==> config.mk <==
export PLATFORM = asap7
export DESIGN_NAME = write_back_stage
export DESIGN_NICKNAME = d
export VERILOG_FILES = /design/src/rtl/write_back_stage_pkg.sv /design/src/rtl/write_back_store_fsm.sv /design/src/rtl/write_back_stage.sv
export SDC_FILE = /design/constraint.sdc
export NUM_CORES = 1
export LEC_CHECK = 0
export ABC_AREA = 1
export BUFFER_PORTS_ARGS = -buffer_cell BUFx4_ASAP7_75t_R
export CAP_MARGIN = 20
export CORE_AREA = 1.5 1.5 20.4 28.1
export CORNER = BC
export CTS_BUF_LIST = BUFx4_ASAP7_75t_R BUFx8_ASAP7_75t_R BUFx16f_ASAP7_75t_R
export DETAILED_ROUTE_END_ITERATION = 12
export DIE_AREA = 0 0 21.9 29.6
export PLACE_DENSITY = 0.5
export SYNTH_ARGS = -nofsm -noshare
export SYNTH_HDL_FRONTEND = slang
export SYNTH_SLANG_ARGS = --single-unit
==> constraint.sdc <==
# times in ps, capacitances in fF
create_clock -name clock -period 540 [get_ports clock]
set_clock_uncertainty 15 [all_clocks]
set_input_delay 162 -clock clock [delete_from_list [all_inputs] [get_ports clock]]
set_output_delay 162 -clock clock [all_outputs]
set_load 2 [all_outputs]
==> src/rtl/write_back_stage_pkg.sv <==
// Shared write-back definitions: register map, regfile types and store FSM states.
// Flags and PC live in the architectural register file alongside the GPRs.
package write_back_stage_pkg;

    localparam int NR = 4;
    localparam int IW = $clog2(NR);

    localparam int unsigned PC    = 2;
    localparam int unsigned Flags = 3;

    typedef logic [2:0]            regind_t;
    typedef logic [31:0]           regval_t;
    typedef regval_t [NR-1:0]      regfile_t;

    localparam regfile_t ZeroRegFile = '0;

    typedef enum logic [0:0] {
        IDLE  = 1'b0,
        STORE = 1'b1
    } wb_state_t;

    // Index 0 is hardwired to zero and indices past NR do not exist.
    function automatic logic idx_ok(input logic [3:0] i);
        return (i != 4'd0) && (i < 4'(NR));
    endfunction

endpackage

==> src/rtl/write_back_store_fsm.sv <==
// Stalling store sequencer: latches address/data and holds upstream
// until the memory accepts the write.
module write_back_store_fsm
    import write_back_stage_pkg::*;
(
    input  logic        clock,
    input  logic        reset_n,
    input  logic        start_i,
    input  logic [31:0] addr_i,
    input  logic [31:0] data_i,
    input  logic        mem_wait_i,
    output logic [31:0] mem_address_o,
    output logic [31:0] mem_data_o,
    output logic        mem_write_o,
    output logic        hold_o,
    output logic        done_o
);

    wb_state_t   state_q, state_d;
    logic [31:0] addr_q, addr_d;
    logic [31:0] data_q, data_d;

    always_comb begin
        state_d = state_q;
        addr_d  = addr_q;
        data_d  = data_q;
        unique case (state_q)
            IDLE: begin
                if (start_i) begin
                    state_d = STORE;
                    addr_d  = addr_i;
                    data_d  = data_i;
                end
            end
            STORE: begin
                if (!mem_wait_i) begin
                    state_d = IDLE;
                end
            end
        endcase
    end

    always_ff @(posedge clock or negedge reset_n) begin
        if (!reset_n) begin
            state_q <= IDLE;
            addr_q  <= '0;
            data_q  <= '0;
        end else begin
            state_q <= state_d;
            addr_q  <= addr_d;
            data_q  <= data_d;
        end
    end

    // Driven straight from state so a reset drops the request immediately.
    assign mem_write_o   = (state_q == STORE);
    assign hold_o        = (state_q == STORE);
    assign done_o        = (state_q == STORE) && !mem_wait_i;
    assign mem_address_o = addr_q;
    assign mem_data_o    = data_q;

endmodule

==> src/rtl/write_back_stage.sv <==
// Final pipeline stage: retires into the register file, drives bypass
// feedback, sequences stores and flags PC redirects back to fetch.
module write_back_stage
    import write_back_stage_pkg::*;
#(
    parameter logic [31:0] PC_STEP = 32'd4
) (
    input  logic            clock,
    input  logic            reset_n,
    input  logic            flow_is_valid_i,
    output logic            flow_hold_o,
    input  logic            ex_has_flushed_i,
    input  logic            ex_is_writing_memory_i,
    input  logic [2:0]      ex_destination_register_i,
    input  logic [31:0]     ex_destination_value_i,
    input  logic            ex_has_upper_value_i,
    input  logic [31:0]     ex_upper_value_i,
    input  logic [3:0]      ex_flags_i,
    input  logic [31:0]     ex_pc_i,
    input  logic [31:0]     ex_adjustment_value_i,
    output logic            fb_is_valid_o,
    output logic [31:0]     fb_value_o,
    output logic [31:0]     fb_upper_value_o,
    output logic [2:0]      fb_index_o,
    output logic            fb_has_upper_value_o,
    output logic            wf_has_flushed_o,
    output logic [NR*32-1:0] registers_o,
    output logic [31:0]     mem_address_o,
    output logic [31:0]     mem_data_o,
    output logic            mem_write_o,
    input  logic            mem_wait_i
);

    regfile_t regs_q, regs_d;
    logic     flush_q, flush_d;

    logic       hold;
    logic       store_done;
    logic       accept;
    logic       commit;
    logic       store_go;
    logic [3:0] dst_idx;
    logic [3:0] up_idx;
    logic       dst_ok;
    logic       up_ok;
    logic       pc_wr;

    assign accept   = flow_is_valid_i && !hold;
    assign commit   = accept && !ex_has_flushed_i
                      && !ex_is_writing_memory_i;
    assign store_go = accept && !ex_has_flushed_i
                      && ex_is_writing_memory_i;

    assign dst_idx = {1'b0, ex_destination_register_i};
    assign up_idx  = dst_idx + 4'd1;
    assign dst_ok  = idx_ok(dst_idx);
    assign up_ok   = ex_has_upper_value_i && idx_ok(up_idx);
    assign pc_wr   = (dst_ok && dst_idx == 4'(PC))
                     || (up_ok && up_idx == 4'(PC));

    write_back_store_fsm u_store_fsm (
        .clock         (clock),
        .reset_n       (reset_n),
        .start_i       (store_go),
        .addr_i        (ex_adjustment_value_i),
        .data_i        (ex_destination_value_i),
        .mem_wait_i    (mem_wait_i),
        .mem_address_o (mem_address_o),
        .mem_data_o    (mem_data_o),
        .mem_write_o   (mem_write_o),
        .hold_o        (hold),
        .done_o        (store_done)
    );

    // Implicit Flags/PC updates first so explicit destinations override them.
    always_comb begin
        regs_d  = regs_q;
        flush_d = 1'b0;
        if (commit || store_done) begin
            regs_d[Flags] = {28'b0, ex_flags_i};
            regs_d[PC]    = ex_pc_i + PC_STEP;
        end
        if (commit) begin
            if (dst_ok) begin
                regs_d[dst_idx[IW-1:0]] = ex_destination_value_i;
            end
            if (up_ok) begin
                regs_d[up_idx[IW-1:0]] = ex_upper_value_i;
            end
            flush_d = pc_wr;
        end
    end

    always_ff @(posedge clock or negedge reset_n) begin
        if (!reset_n) begin
            regs_q  <= ZeroRegFile;
            flush_q <= 1'b0;
        end else begin
            regs_q  <= regs_d;
            flush_q <= flush_d;
        end
    end

    assign flow_hold_o          = hold;
    assign wf_has_flushed_o     = flush_q;
    assign registers_o          = regs_q;
    assign fb_is_valid_o        = commit && (dst_idx != 4'd0);
    assign fb_value_o           = ex_destination_value_i;
    assign fb_upper_value_o     = ex_upper_value_i;
    assign fb_index_o           = ex_destination_register_i;
    assign fb_has_upper_value_o = ex_has_upper_value_i;

endmodule
; ---- After elaboration in Yosys (flattened, before gate mapping)
; Cells that the tools add are included.
; W data, S select, Z words.
[word_totals]
regBits = 194
out_inout_bits = 264
[op_classes]
reduce_logical = 22
muxes = 15
n_lt_le_gt_ge = 6
bitwise = 1
n_eq_ne = 2
n_addsub = 2
[ops]
columns = operator, n
row1 = $mux W128, 4
row2 = $bwmux W128, 2
row3 = $demux W32 S2, 2
row4 = $mux W32, 2
row5 = $mux W64, 1
row6 = $add A32 B3 Y32 const B, 1
row7 = $logic_and A1 B1 Y1, 13
row8 = $reduce_bool A4 Y1, 2
row9 = $lt A2 B3 Y1 const B, 2
row10 = $add A3 B1 Y4 const B, 1
row11 = $eq A4 B2 Y1 const B, 1
row12 = $ge A2 B1 Y1 const B, 2
row13 = $logic_not A1 Y1, 4
row14 = $lt A4 B3 Y1 const B, 1
row15 = $eq A3 B2 Y1 const B, 1
row16 = $lt A3 B3 Y1 const B, 1
row17 = $mux W1, 3
row18 = $logic_or A1 B1 Y1, 2
row19 = $pmux W1 S2, 1
row20 = $reduce_and A2 Y1, 1
row21 = $not A1 Y1, 1

; ---- Depth between registers and ports, before layout
; Gate-level depths: netlist of run 1.
[depth]
depth_word = 12
ltp_mapped = 10
mapped_depth_nobuf = 9

; ---- By module
; From an unflattened synthesis of run 1, not the netlist that was laid out.
[hier_totals]
cells_unflattened = 1339
area_unflattened_um2 = 167.116
[modules_own_cells]
columns = mod, area_per_inst_um2, cells_per_inst, n_inst, seq_area_each_um2
row1 = write_back_stage, 107.528, 918, 1, 36.771
row2 = write_back_store_fsm, 59.588, 421, 1, 24.640

; ---- Worst setup path before layout of run 1
; Ideal clock, no wire load.
[synth_timing]
path_kind = input to output
from = in ex_destination_register_i[1]
to = out fb_is_valid_o
path_slack_ps = 127.9
t_arrival_ps = 235.1
path_stages = 4
required_time_ps = 363.0
n_path_buf = 1
cell_sequence = INVx1 -> AND3x1 -> BUFx2 -> NOR2x1
[synth_via]
elab_chain_len = 2
[synth_lines]
columns = item, line_no
row1 = from (decl), write_back_stage.sv:14  ; input logic [2:0] ex_destination_register_i,
row2 = $reduce_bool A4 Y1, write_back_stage.sv:107  ; assign fb_is_valid_o = commit && (dst_idx != 4'd0);
row3 = $logic_and A1 B1 Y1, write_back_stage.sv:107
row4 = to (decl), write_back_stage.sv:21  ; output logic fb_is_valid_o,
; Every way passes these cells.

; ---- Worst setup path after layout of run 1
; Same ends and word-level chain as after synthesis.

==> reports/metrics.cfg, run 1 <==
[status]
status = completed

[timing]
slew_viol_final = 0
slew_headroom = 0.05040
timing.fmax_mhz = 2243
tns_ps = 0
final.period_utilization = 0.8258
finalSetupViolCount = 0
min_period_ps = 445.9
worstMarginPinSlew_ps = 303.9
rsz0062_at_grt = no
finalHoldViolCount = 0

[synthesis]
syn_inst = 1189
yosys_warnings = 1
synth_cell_types = 38
synth_flop_cell = DFFASRHQNx1
yosysTopAreaCell = DFFASRHQNx1
yosys-top-cells-count = INVx1 (204), DFFASRHQNx1 (162), BUFx2 (156), AO21x1 (140), NAND2x1 (101)
synthTopCellsByArea = DFFASRHQNx1 (41%), AO21x1 (8.3%), BUFx2 (7.7%)
synth_comb_area_leader = compound AO/OA/AOI/OAI gates
yosysSeqAreaShare = 0.4144
yosys.area.top_type_share = 0.4144
synth.most_common_cell = INVx1
synth_seq_cells = 162
yosys.area_share.xor_xnor = 0.01535
syn_area_per_cell_sq_um = 0.1246
netlist_area_sq_um = 148.2
synthAdderAreaFrac = 0
synth_compound_area_frac = 0.2294
synth-simple-area-share = 0.1839
synthArstFlopShare = 1.000

[final_layout]
drive_above_1_share = 0.3225
nets = 1754
antenna_cells = 0
final_cell_area_sq_um = 196.6
area_growth_pct = 32.68
n_fill_cell = 2633

[setup_path]
path_max_fanout = 12
r2r-end = registers_o[99]$_DFF_PN0_
cp-end-kind = output port
r2r_slack_ps = 223
arrival_ps = 269
crit_type = input port to output port
reg2regPathDepth = 6
startpoint = ex_destination_register_i[1]
start_kind = input port
endpoint = fb_is_valid_o
required_ps = 363
r2r-start = u_store_fsm.hold_o$_DFF_PN0_

[route]
final_antenna_net_count = 0
vias = 12740
drcViolationCount = 0
m2Wirelength_um = 2022
drt_pass1_iterations = 4
viasPerCell = 6.998
wl_per_cell_um = 3.044
route.m3.wl_um = 2639
drtIter0Drc = 295
dr_wl_m4_um = 648
wl_um = 5544

[cts]
cts.hold.buffers_added = 0
postCtsSetupRepairBufs = 0
h-tree-depth = 4
clkSlewWorstSetupHoldPaths_ps = 14
cts.path.max_buffers = 2
root_buffer = BUFx8
numCtsBuffers = 17
ctsResizeCount = 0
insertion_delay_ps = 60
cts_tree = done
cts_sinks = 162

[global_route]
grt_pass1_vias = 11430
grt_max_degree = 100
grt_usage = 0.1004
grt_pass1_wl_um = 7786
grt_overflow = 0

[place]
place_hpwl_um = 4256
numPortBuffers = 373
gp_congestion = 0.5705
dpl-instance-area_sq_um = 188.0

[min_path]
whs_path_depth = 2
hold_path_class = flop to flop

[power_and_ir_drop]
leakagePower_nw = 102.0
power_density_nw_per_um2 = 8757
vdd_drop_max_v = 0.003430

[floorplan]
start_util = 0.2972
die_x_um = 21.90
die_y_um = 29.60
row_count = 98
die_area_sq_um = 648.2
ios = 406
core_sq_um = 498.7

[flow_run]
cap_violations = 0

==> power by group <==
part	leakage, nW	internal [mW]	total, mW	switching (mW)
Clock	6.88	0.309	0.555	0.246
Combinational	76.8	0.323	0.622	0.300
Sequential	18.3	0.497	0.545	0.0481
Total	102	1.13	1.72	0.593
==> metal layers <==
layer | part of all wire | vias to the layer above | GRT usage
M7 | 0 | - | 0
M6 | 0 | 0 | 0
M5 | 0.042 | 2 | 0.02723
M4 | 0.12 | 201 | 0.05058
M3 | 0.48 | 901 | 0.2032
M2 | 0.36 | 7190 | 0.2108
M1 | - | 4450 | -
==> placed cells by master (no fill, tap or decap), types with 6 or more instances in the layout <==
master	count
AO21x1	140
BUFx16f	16
XOR2x2	9
NOR2x1	76
TIEHIx1	162
AND2x2	9
OA21x2	37
AND3x1	72
INVx1	203
DFFASRHQNx1	162
INVx2	6
TIELOx1	32
OAI21x1	28
AO32x1	71
AOI21x1	30
BUFx4	373
NAND2x1	101
OA211x2	18
BUFx3	10
OR5x1	11
NOR2x2	8
==> flip-flops by register name, summed over array words and instances, names as in the netlist <==
| signal | cells |
|---|---|
| u_store_fsm.mem_data_o | 32 |
| registers_o | 96 |
| u_store_fsm.hold_o | 1 |
| u_store_fsm.mem_address_o | 32 |
| wf_has_flushed_o | 1 |
==> worst max-delay path: stages <==
cell and delay (ps):
BUFx4 19, INVx1 26, AND3x1 27, NOR2x1 10, BUFx4 20
==> logic make-up (layout without fill, tap and decap cells) <==
family | count (synthesis) | after routing
other | 2 | 194
flip-flops | 162 | 162
XOR/XNOR | 14 | 14
AO/OA/AOI/OAI | 330 | 330
buffers and inverters | 385 | 629
AND/OR/NAND/NOR | 296 | 296
==> final cells by class <==
| class | instances | area, sq um | area share |
|---|---|---|---|
| clock buffer | 17 | 5.307 | 0.02699 |
| inverter | 210 | 9.317 | 0.04738 |
| sequential | 162 | 61.41 | 0.3123 |
| multi-input combinational | 640 | 63.53 | 0.3231 |
| tap | 196 | 5.715 | 0.02907 |
| timing repair buffer | 387 | 39.53 | 0.2010 |
| clock inverter | 15 | 3.353 | 0.01705 |
| tie | 194 | 8.486 | 0.04315 |
==> worst min path at each step <==
stage,from,endpoint,slack (ps)
final,registers_o[124]$_DFF_PN0_,registers_o[124]$_DFF_PN0_,31
after global routing,registers_o[102]$_DFF_PN0_,registers_o[102]$_DFF_PN0_,32
after CTS,registers_o[121]$_DFF_PN0_,registers_o[121]$_DFF_PN0_,31
after detailed placement,registers_o[115]$_DFF_PN0_,registers_o[115]$_DFF_PN0_,31
after global placement,registers_o[124]$_DFF_PN0_,registers_o[124]$_DFF_PN0_,31
after floorplan,registers_o[84]$_DFF_PN0_,registers_o[84]$_DFF_PN0_,32
==> metrics by stage <==
step / setup WS, ps / cells / hold slack [ps] / utilization / power [mW]
after floorplan: 127.9 / 1381 / 32.18 / - / 0.8935
after global placement: 75.93 / 1789 / 30.65 / 0.3770 / 1.179
after detailed placement: 74.14 / 1789 / 30.96 / 0.3770 / 1.180
after CTS: 93.85 / 1821 / 31.14 / 0.3943 / 1.736
after global routing: 88.62 / 1821 / 32.01 / 0.3943 / 1.779
final: 94.08 / 1821 / 30.95 / 0.3943 / 1.722
No activity file was read; power rests on OpenSTA's default activity.
==> run 2: changes to the inputs <==
--- a/config.mk
+++ b/config.mk
@@ -5,15 +5,15 @@
 export SDC_FILE = /design/constraint.sdc
 export NUM_CORES = 1
 export LEC_CHECK = 0
-export ABC_AREA = 1
+export ABC_AREA = 0
 export BUFFER_PORTS_ARGS = -buffer_cell BUFx4_ASAP7_75t_R
 export CAP_MARGIN = 20
-export CORE_AREA = 1.5 1.5 20.4 28.1
+export CORE_AREA = 1.5 1.5 19.7 27.1
 export CORNER = BC
 export CTS_BUF_LIST = BUFx4_ASAP7_75t_R BUFx8_ASAP7_75t_R BUFx16f_ASAP7_75t_R
 export DETAILED_ROUTE_END_ITERATION = 12
-export DIE_AREA = 0 0 21.9 29.6
-export PLACE_DENSITY = 0.5
+export DIE_AREA = 0 0 21.2 28.6
+export PLACE_DENSITY = 0.53
 export SYNTH_ARGS = -nofsm -noshare
 export SYNTH_HDL_FRONTEND = slang
 export SYNTH_SLANG_ARGS = --single-unit
==> constraint.sdc (replaced) <==
# times in ps, capacitances in fF
create_clock -name clock -period 370 [get_ports clock]
set_clock_uncertainty 15 [all_clocks]
set_input_delay 111 -clock clock [delete_from_list [all_inputs] [get_ports clock]]
set_output_delay 111 -clock clock [all_outputs]
set_load 2 [all_outputs]
==> reports/metrics.cfg, run 2 <==
[route]
drcViolationCount = 0  ; unchanged
wl_per_cell_um = 2.980  ; -2.1%
drtIter0Drc = 286  ; -3.1%
viasPerCell = 7.155  ; +2.2%
drt_pass1_iterations = 4  ; unchanged
vias = 11990  ; -5.9%
wl_um = 4995  ; -9.9%
final_antenna_net_count = 0  ; unchanged

[global_route]
grt_usage = 0.09646  ; -0.003956
grt_pass1_wl_um = 7178  ; -7.8%
grt_pass1_vias = 10860  ; -5.0%
grt_max_degree = 64  ; -36%
grt_overflow = 0  ; unchanged

[synthesis]
syn_area_per_cell_sq_um = 0.1316  ; +5.5%
synth.most_common_cell = INVx1
synth_flop_cell = DFFASRHQNx1
yosys_warnings = 1  ; unchanged
netlist_area_sq_um = 137.0  ; -7.6%
yosys-top-cells-count = INVx1 (173), BUFx2 (168), DFFASRHQNx1 (162), AO32x1 (122), AO21x1 (119)
synth_cell_types = 38  ; unchanged
synth_seq_cells = 162  ; unchanged
synthArstFlopShare = 1.000  ; unchanged
yosys.area.top_type_share = 0.4484  ; +0.03406
syn_inst = 1041  ; -12%
yosysTopAreaCell = DFFASRHQNx1
yosysSeqAreaShare = 0.4484  ; +0.03406
synthTopCellsByArea = DFFASRHQNx1 (45%), AO32x1 (10%), BUFx2 (8.9%)

[setup_path]
path_max_fanout = 3  ; -9
reg2regPathDepth = 4  ; -2
required_ps = 244  ; -119 ps
arrival_ps = 215  ; -53 ps
crit_type = input port to output port
start_kind = input port
r2r_slack_ps = 113  ; -110 ps
cp-end-kind = output port

[floorplan]
ios = 406  ; unchanged
core_sq_um = 460.5  ; -7.7%
row_count = 94  ; -4.1%
start_util = 0.2974  ; about the same
die_x_um = 21.20  ; -3.2%
die_area_sq_um = 606.3  ; -6.5%
die_y_um = 28.60  ; -3.4%

[status]
status = completed

[cts]
insertion_delay_ps = 60  ; about the same
root_buffer = BUFx8
clkSlewWorstSetupHoldPaths_ps = 11  ; -3 ps
h-tree-depth = 4  ; unchanged
cts.path.max_buffers = 2  ; unchanged
cts.hold.buffers_added = 0  ; unchanged
cts_sinks = 162  ; unchanged
numCtsBuffers = 17  ; unchanged
cts_tree = done
ctsResizeCount = 0  ; unchanged
postCtsSetupRepairBufs = 0  ; unchanged

[flow_run]
cap_violations = 0  ; unchanged

[power_and_ir_drop]
p_sw_mw = 0.7505  ; +26%
p_sw_frac = 0.3198  ; -0.02480
clkPwrFrac = 0.332  ; +0.010
p_int_mw = 1.596  ; +41%
leakagePower_nw = 96.23  ; -5.7%
p_comb_frac = 0.351  ; -0.010
seqPwrFrac = 0.317  ; about the same
power_density_nw_per_um2 = 12640  ; +44%
vdd_drop_max_v = 0.004818  ; +40%

[place]
numPortBuffers = 373  ; unchanged
place_hpwl_um = 3903  ; -8.3%
dpl.cell_count = 1644  ; -8.1%
gp_congestion = 0.5521  ; -3.2%
dpl-instance-area_sq_um = 178.5  ; -5.0%

[timing]
slew_headroom = 0.4493  ; +0.3989
finalSetupViolCount = 0  ; unchanged
tns_ps = 0  ; unchanged
hold_ws_ps = 31.38  ; +0.4299 ps
slew_viol_final = 0  ; unchanged
finalHoldViolCount = 0  ; unchanged
min_period_ps = 341.5
rsz0062_at_grt = no
final.period_utilization = 0.9230
worstMarginPinSlew_ps = 176.2  ; -127.6 ps
timing.fmax_mhz = 2928

[min_path]
hold_path_class = flop to flop
whs_path_depth = 2  ; unchanged

[final_layout]
fin_cells = 1676  ; -8.0%
area_growth_pct = 35.52
final_cell_mix = BUFx4 (373), INVx1 (173), DFFASRHQNx1 (162), TIEHIx1 (162), AO32x1 (122)
drive_above_1_share = 0.3676  ; +0.04515
fin_util = 0.4030  ; +0.008687
nets = 1617  ; -7.8%
final_cell_area_sq_um = 185.6  ; -5.6%
largest_reg_flops = 96  ; unchanged
antenna_cells = 0  ; unchanged
final_common_cell = BUFx4

==> run 2: cell families (layout without fill, tap and decap cells) <==
| kind of cell | after synthesis | count (layout) | share of synthesized area |
|---|---|---|---|
| buffers and inverters | 354 | 609 | 0.1538 |
| other | 2 | 194 | 0.0006388 |
| AOI/OAI and AO/OA | 293 | 293 | 0.2285 |
| DFF | 162 | 162 | 0.4484 |
| xor gates and xnor gates | 24 | 24 | 0.02874 |
| and+or+nand+nor | 206 | 206 | 0.1399 |
==> run 2: final timing paths <==
check	startpoint	end
max reg2reg	u_store_fsm.hold_o$_DFF_PN0_	registers_o[105]$_DFF_PN0_
min reg2reg	registers_o[52]$_DFFE_PN0P_	registers_o[52]$_DFFE_PN0P_
max	ex_is_writing_memory_i	fb_is_valid_o
max in group asynchronous	reset_n	u_store_fsm.mem_data_o[14]$_DFFE_PN0P_
min	registers_o[52]$_DFFE_PN0P_	registers_o[52]$_DFFE_PN0P_
min in group asynchronous	reset_n	registers_o[65]$_DFF_PN0_
==> run 2: per-stage QoR <==
step	setup slack, ps	power, mW
after floorplan	1.570	1.191
after global placement	28.32	1.582
after detailed placement	28.68	1.584
after CTS	28.07	2.365
after global routing	26.16	2.422
final	28.51	2.347
==> run 2: power by group through the flow <==
stage	logic, mW	registers [mW]	clock network (mW)
final	0.825	0.743	0.779
after global routing	0.864	0.748	0.810
after CTS	0.832	0.744	0.789
after detailed placement	0.830	0.754	0
after global placement	0.827	0.754	0
after floorplan	0.441	0.749	0
==> run 2: layer usage <==
layer / wire [um] / global-route usage
M2: 1906 / 0.2131
M3: 2319 / 0.1885
M4: 516 / 0.03925
M5: 252 / 0.03263
M6: 0 / 0
M7: 0 / 0
==> run 2: worst max-delay path, cell delays in order <==
cell	delay (ps)
BUFx4	17
INVx1	8
AND4x1	38
AND2x2	19
BUFx4	18
==> run 2: area by class of cell <==
cell class / count / area [sq um]
tie cells: 194 / 8.486
repair buffers: 403 / 41.04
well taps: 188 / 5.482
multi-input cells: 523 / 54.46
clock inverters: 13 / 1.429
flip-flops and latches: 162 / 61.41
clock buffers: 19 / 5.657
inverters: 174 / 7.625
fillers: 2432 / 274.9
==> run 3: changes to the inputs <==
--- a/constraint.sdc
+++ b/constraint.sdc
@@ -3,4 +3,4 @@
 set_clock_uncertainty 15 [all_clocks]
 set_input_delay 111 -clock clock [delete_from_list [all_inputs] [get_ports clock]]
 set_output_delay 111 -clock clock [all_outputs]
-set_load 2 [all_outputs]
+set_load 10 [all_outputs]
==> reports/metrics.cfg, run 3 (synthesis gave the netlist of run 2 again) <==
[floorplan]
ios = 406  ; unchanged
die_area_sq_um = 606.3  ; unchanged
die_x_um = 21.20  ; unchanged
row_count = 94  ; unchanged
die_y_um = 28.60  ; unchanged
start_util = 0.2974  ; unchanged
core_sq_um = 460.5  ; unchanged

[power_and_ir_drop]
leakagePower_nw = 96.05  ; -0.18%
p_int_mw = 1.604  ; +0.47%
p_comb_frac = 0.458  ; +0.107
power_density_nw_per_um2 = 15100  ; +19%
p_sw_frac = 0.4270  ; +0.1072
total_power_mw = 2.799  ; +19%
p_sw_mw = 1.195  ; +59%
vdd_drop_max_v = 0.005241  ; +8.8%
clkPwrFrac = 0.276  ; -0.056
seqPwrFrac = 0.266  ; -0.051

[timing]
tns_ps = 0  ; unchanged
final.period_utilization = 0.9380  ; +0.01500
worstMarginPinSlew_ps = 170.6  ; -5.661 ps
finalSetupViolCount = 0  ; unchanged
setup_ws_ps = 22.96  ; -5.550 ps
hold_ws_ps = 31.38  ; -0.009700 ps
finalHoldViolCount = 0  ; unchanged
rsz0062_at_grt = no
timing.fmax_mhz = 2881  ; -1.6%
slew_headroom = 0.4670  ; +0.01769
min_period_ps = 347.0  ; +5.550 ps
slew_viol_final = 0  ; unchanged

[final_layout]
final_cell_area_sq_um = 185.4  ; about the same
final_cell_mix = BUFx4 (373), INVx1 (173), DFFASRHQNx1 (162), TIEHIx1 (162), AO32x1 (122)
nets = 1614  ; -0.19%
fin_cells = 1673  ; -0.18%
final_common_cell = BUFx4
n_fill_cell = 2330  ; -4.2%
drive_above_1_share = 0.3663  ; -0.001278
multi_input_comb_area_sq_um = 54.51  ; +0.11%
seq_area_sq_um = 61.41  ; unchanged
antenna_cells = 0  ; unchanged
area_growth_pct = 35.39  ; about the same
fin_util = 0.4026  ; about the same
largest_reg_flops = 96  ; unchanged

[status]
status = completed

[route]
drcViolationCount = 0  ; unchanged
wl_per_cell_um = 2.982  ; about the same
m2Wirelength_um = 1875  ; -1.6%
wl_um = 4989  ; -0.12%
drt_pass1_iterations = 4  ; unchanged
viasPerCell = 7.201  ; +0.64%
vias = 12050  ; +0.46%
final_antenna_net_count = 0  ; unchanged
route.m3.wl_um = 2288  ; -1.3%
drtIter0Drc = 218  ; -24%
dr_wl_m4_um = 559  ; +8.3%

[place]
numPortBuffers = 373  ; unchanged
gp_congestion = 0.5615  ; +1.7%
place_hpwl_um = 3854  ; -1.2%
dpl.cell_count = 1641  ; -0.18%
dpl-instance-area_sq_um = 178.4  ; about the same
place_ws_ps = 21.61  ; -7.066 ps

[cts]
postCtsSetupRepairBufs = 0  ; unchanged
ctsResizeCount = 0  ; unchanged
root_buffer = BUFx8
numCtsBuffers = 17  ; unchanged
insertion_delay_ps = 60  ; about the same
h-tree-depth = 4  ; unchanged
cts.hold.buffers_added = 0  ; unchanged
clkSlewWorstSetupHoldPaths_ps = 11  ; about the same
cts_sinks = 162  ; unchanged
cts_tree = done
cts.path.max_buffers = 2  ; unchanged

[setup_path]
required_ps = 244  ; about the same
arrival_ps = 221  ; +6 ps
path_max_fanout = 3  ; unchanged
cpMaxStageDelayCell = AND4x1
cp_top_family = simple AND/OR/NAND/NOR gates
cpMostUsedCell = BUFx4
path_buf_inv = 3  ; unchanged
cp-end-kind = output port
max_stage_delay_ps = 38  ; about the same
crit_chain = BUFx4 > INVx1 > AND4x1 > AND2x4 > BUFx4
start_kind = input port
crit_type = input port to output port

[global_route]
grt_pass1_wl_um = 7083  ; -1.3%
grt_overflow = 0  ; unchanged
grt_max_degree = 64  ; unchanged
grt_usage = 0.09572  ; -0.0007399
grt_pass1_vias = 10640  ; -2.0%

[flow_run]
cap_violations = 0  ; unchanged

[min_path]
hold_path_class = flop to flop

## run 3: cell types whose count changed in the layout (fill, tap and decap cells not counted), sizes merged
| cell | change |
|---|---|
| BUF | -3 |
## run 3: per-layer routing
metal  part of all wire  track usage  vias to the layer above
M7                    0            0                        -
M6                    0            0                        0
M5                0.053      0.03426                        0
M4                 0.11      0.04064                      223
M3                 0.46       0.1850                      963
M2                 0.38       0.2106                     6681
M1                    -            -                     4180
## run 3: final timing paths
path / startpoint / end / slack, ps / cells after the start
worst max-delay path: ex_is_writing_memory_i / fb_is_valid_o / 23 / 5
worst min register to register: registers_o[48]$_DFFE_PN0P_ / registers_o[48]$_DFFE_PN0P_ / 31 / 2
worst max register to register: u_store_fsm.hold_o$_DFF_PN0_ / registers_o[93]$_DFF_PN0_ / 91 / 6
max in group asynchronous: reset_n / registers_o[37]$_DFFE_PN0P_ / 200 / 2
worst min-delay path: registers_o[48]$_DFFE_PN0P_ / registers_o[48]$_DFFE_PN0P_ / 31 / 2
min in group asynchronous: reset_n / registers_o[68]$_DFF_PN0_ / 46 / 1
## run 3: area by class of cell
class,instances,share of cell area
flip-flops and latches,162,0.3312
multi-input cells,523,0.2940
repair buffers,400,0.2203
tie cells,194,0.04577
inverters,174,0.04113
clock buffers,19,0.03051
well taps,188,0.02957
clock inverters,13,0.007549
## run 3: worst register-to-register path: stages, from the launching register on
cell and delay (ps):
DFFASRHQNx1 56, AND4x1 44, BUFx6f 28, OAI21x1 23, BUFx3 28, AND2x2 40, AO222x2 38
## run 3: power by group through the flow
stage | sequential [mW] | combinational, mW | clock [mW]
after CTS | 0.745 | 1.29 | 0.785
after floorplan | 0.749 | 0.896 | 0
after detailed placement | 0.755 | 1.29 | 0
after global placement | 0.755 | 1.29 | 0
after global routing | 0.749 | 1.32 | 0.805
final | 0.744 | 1.28 | 0.772
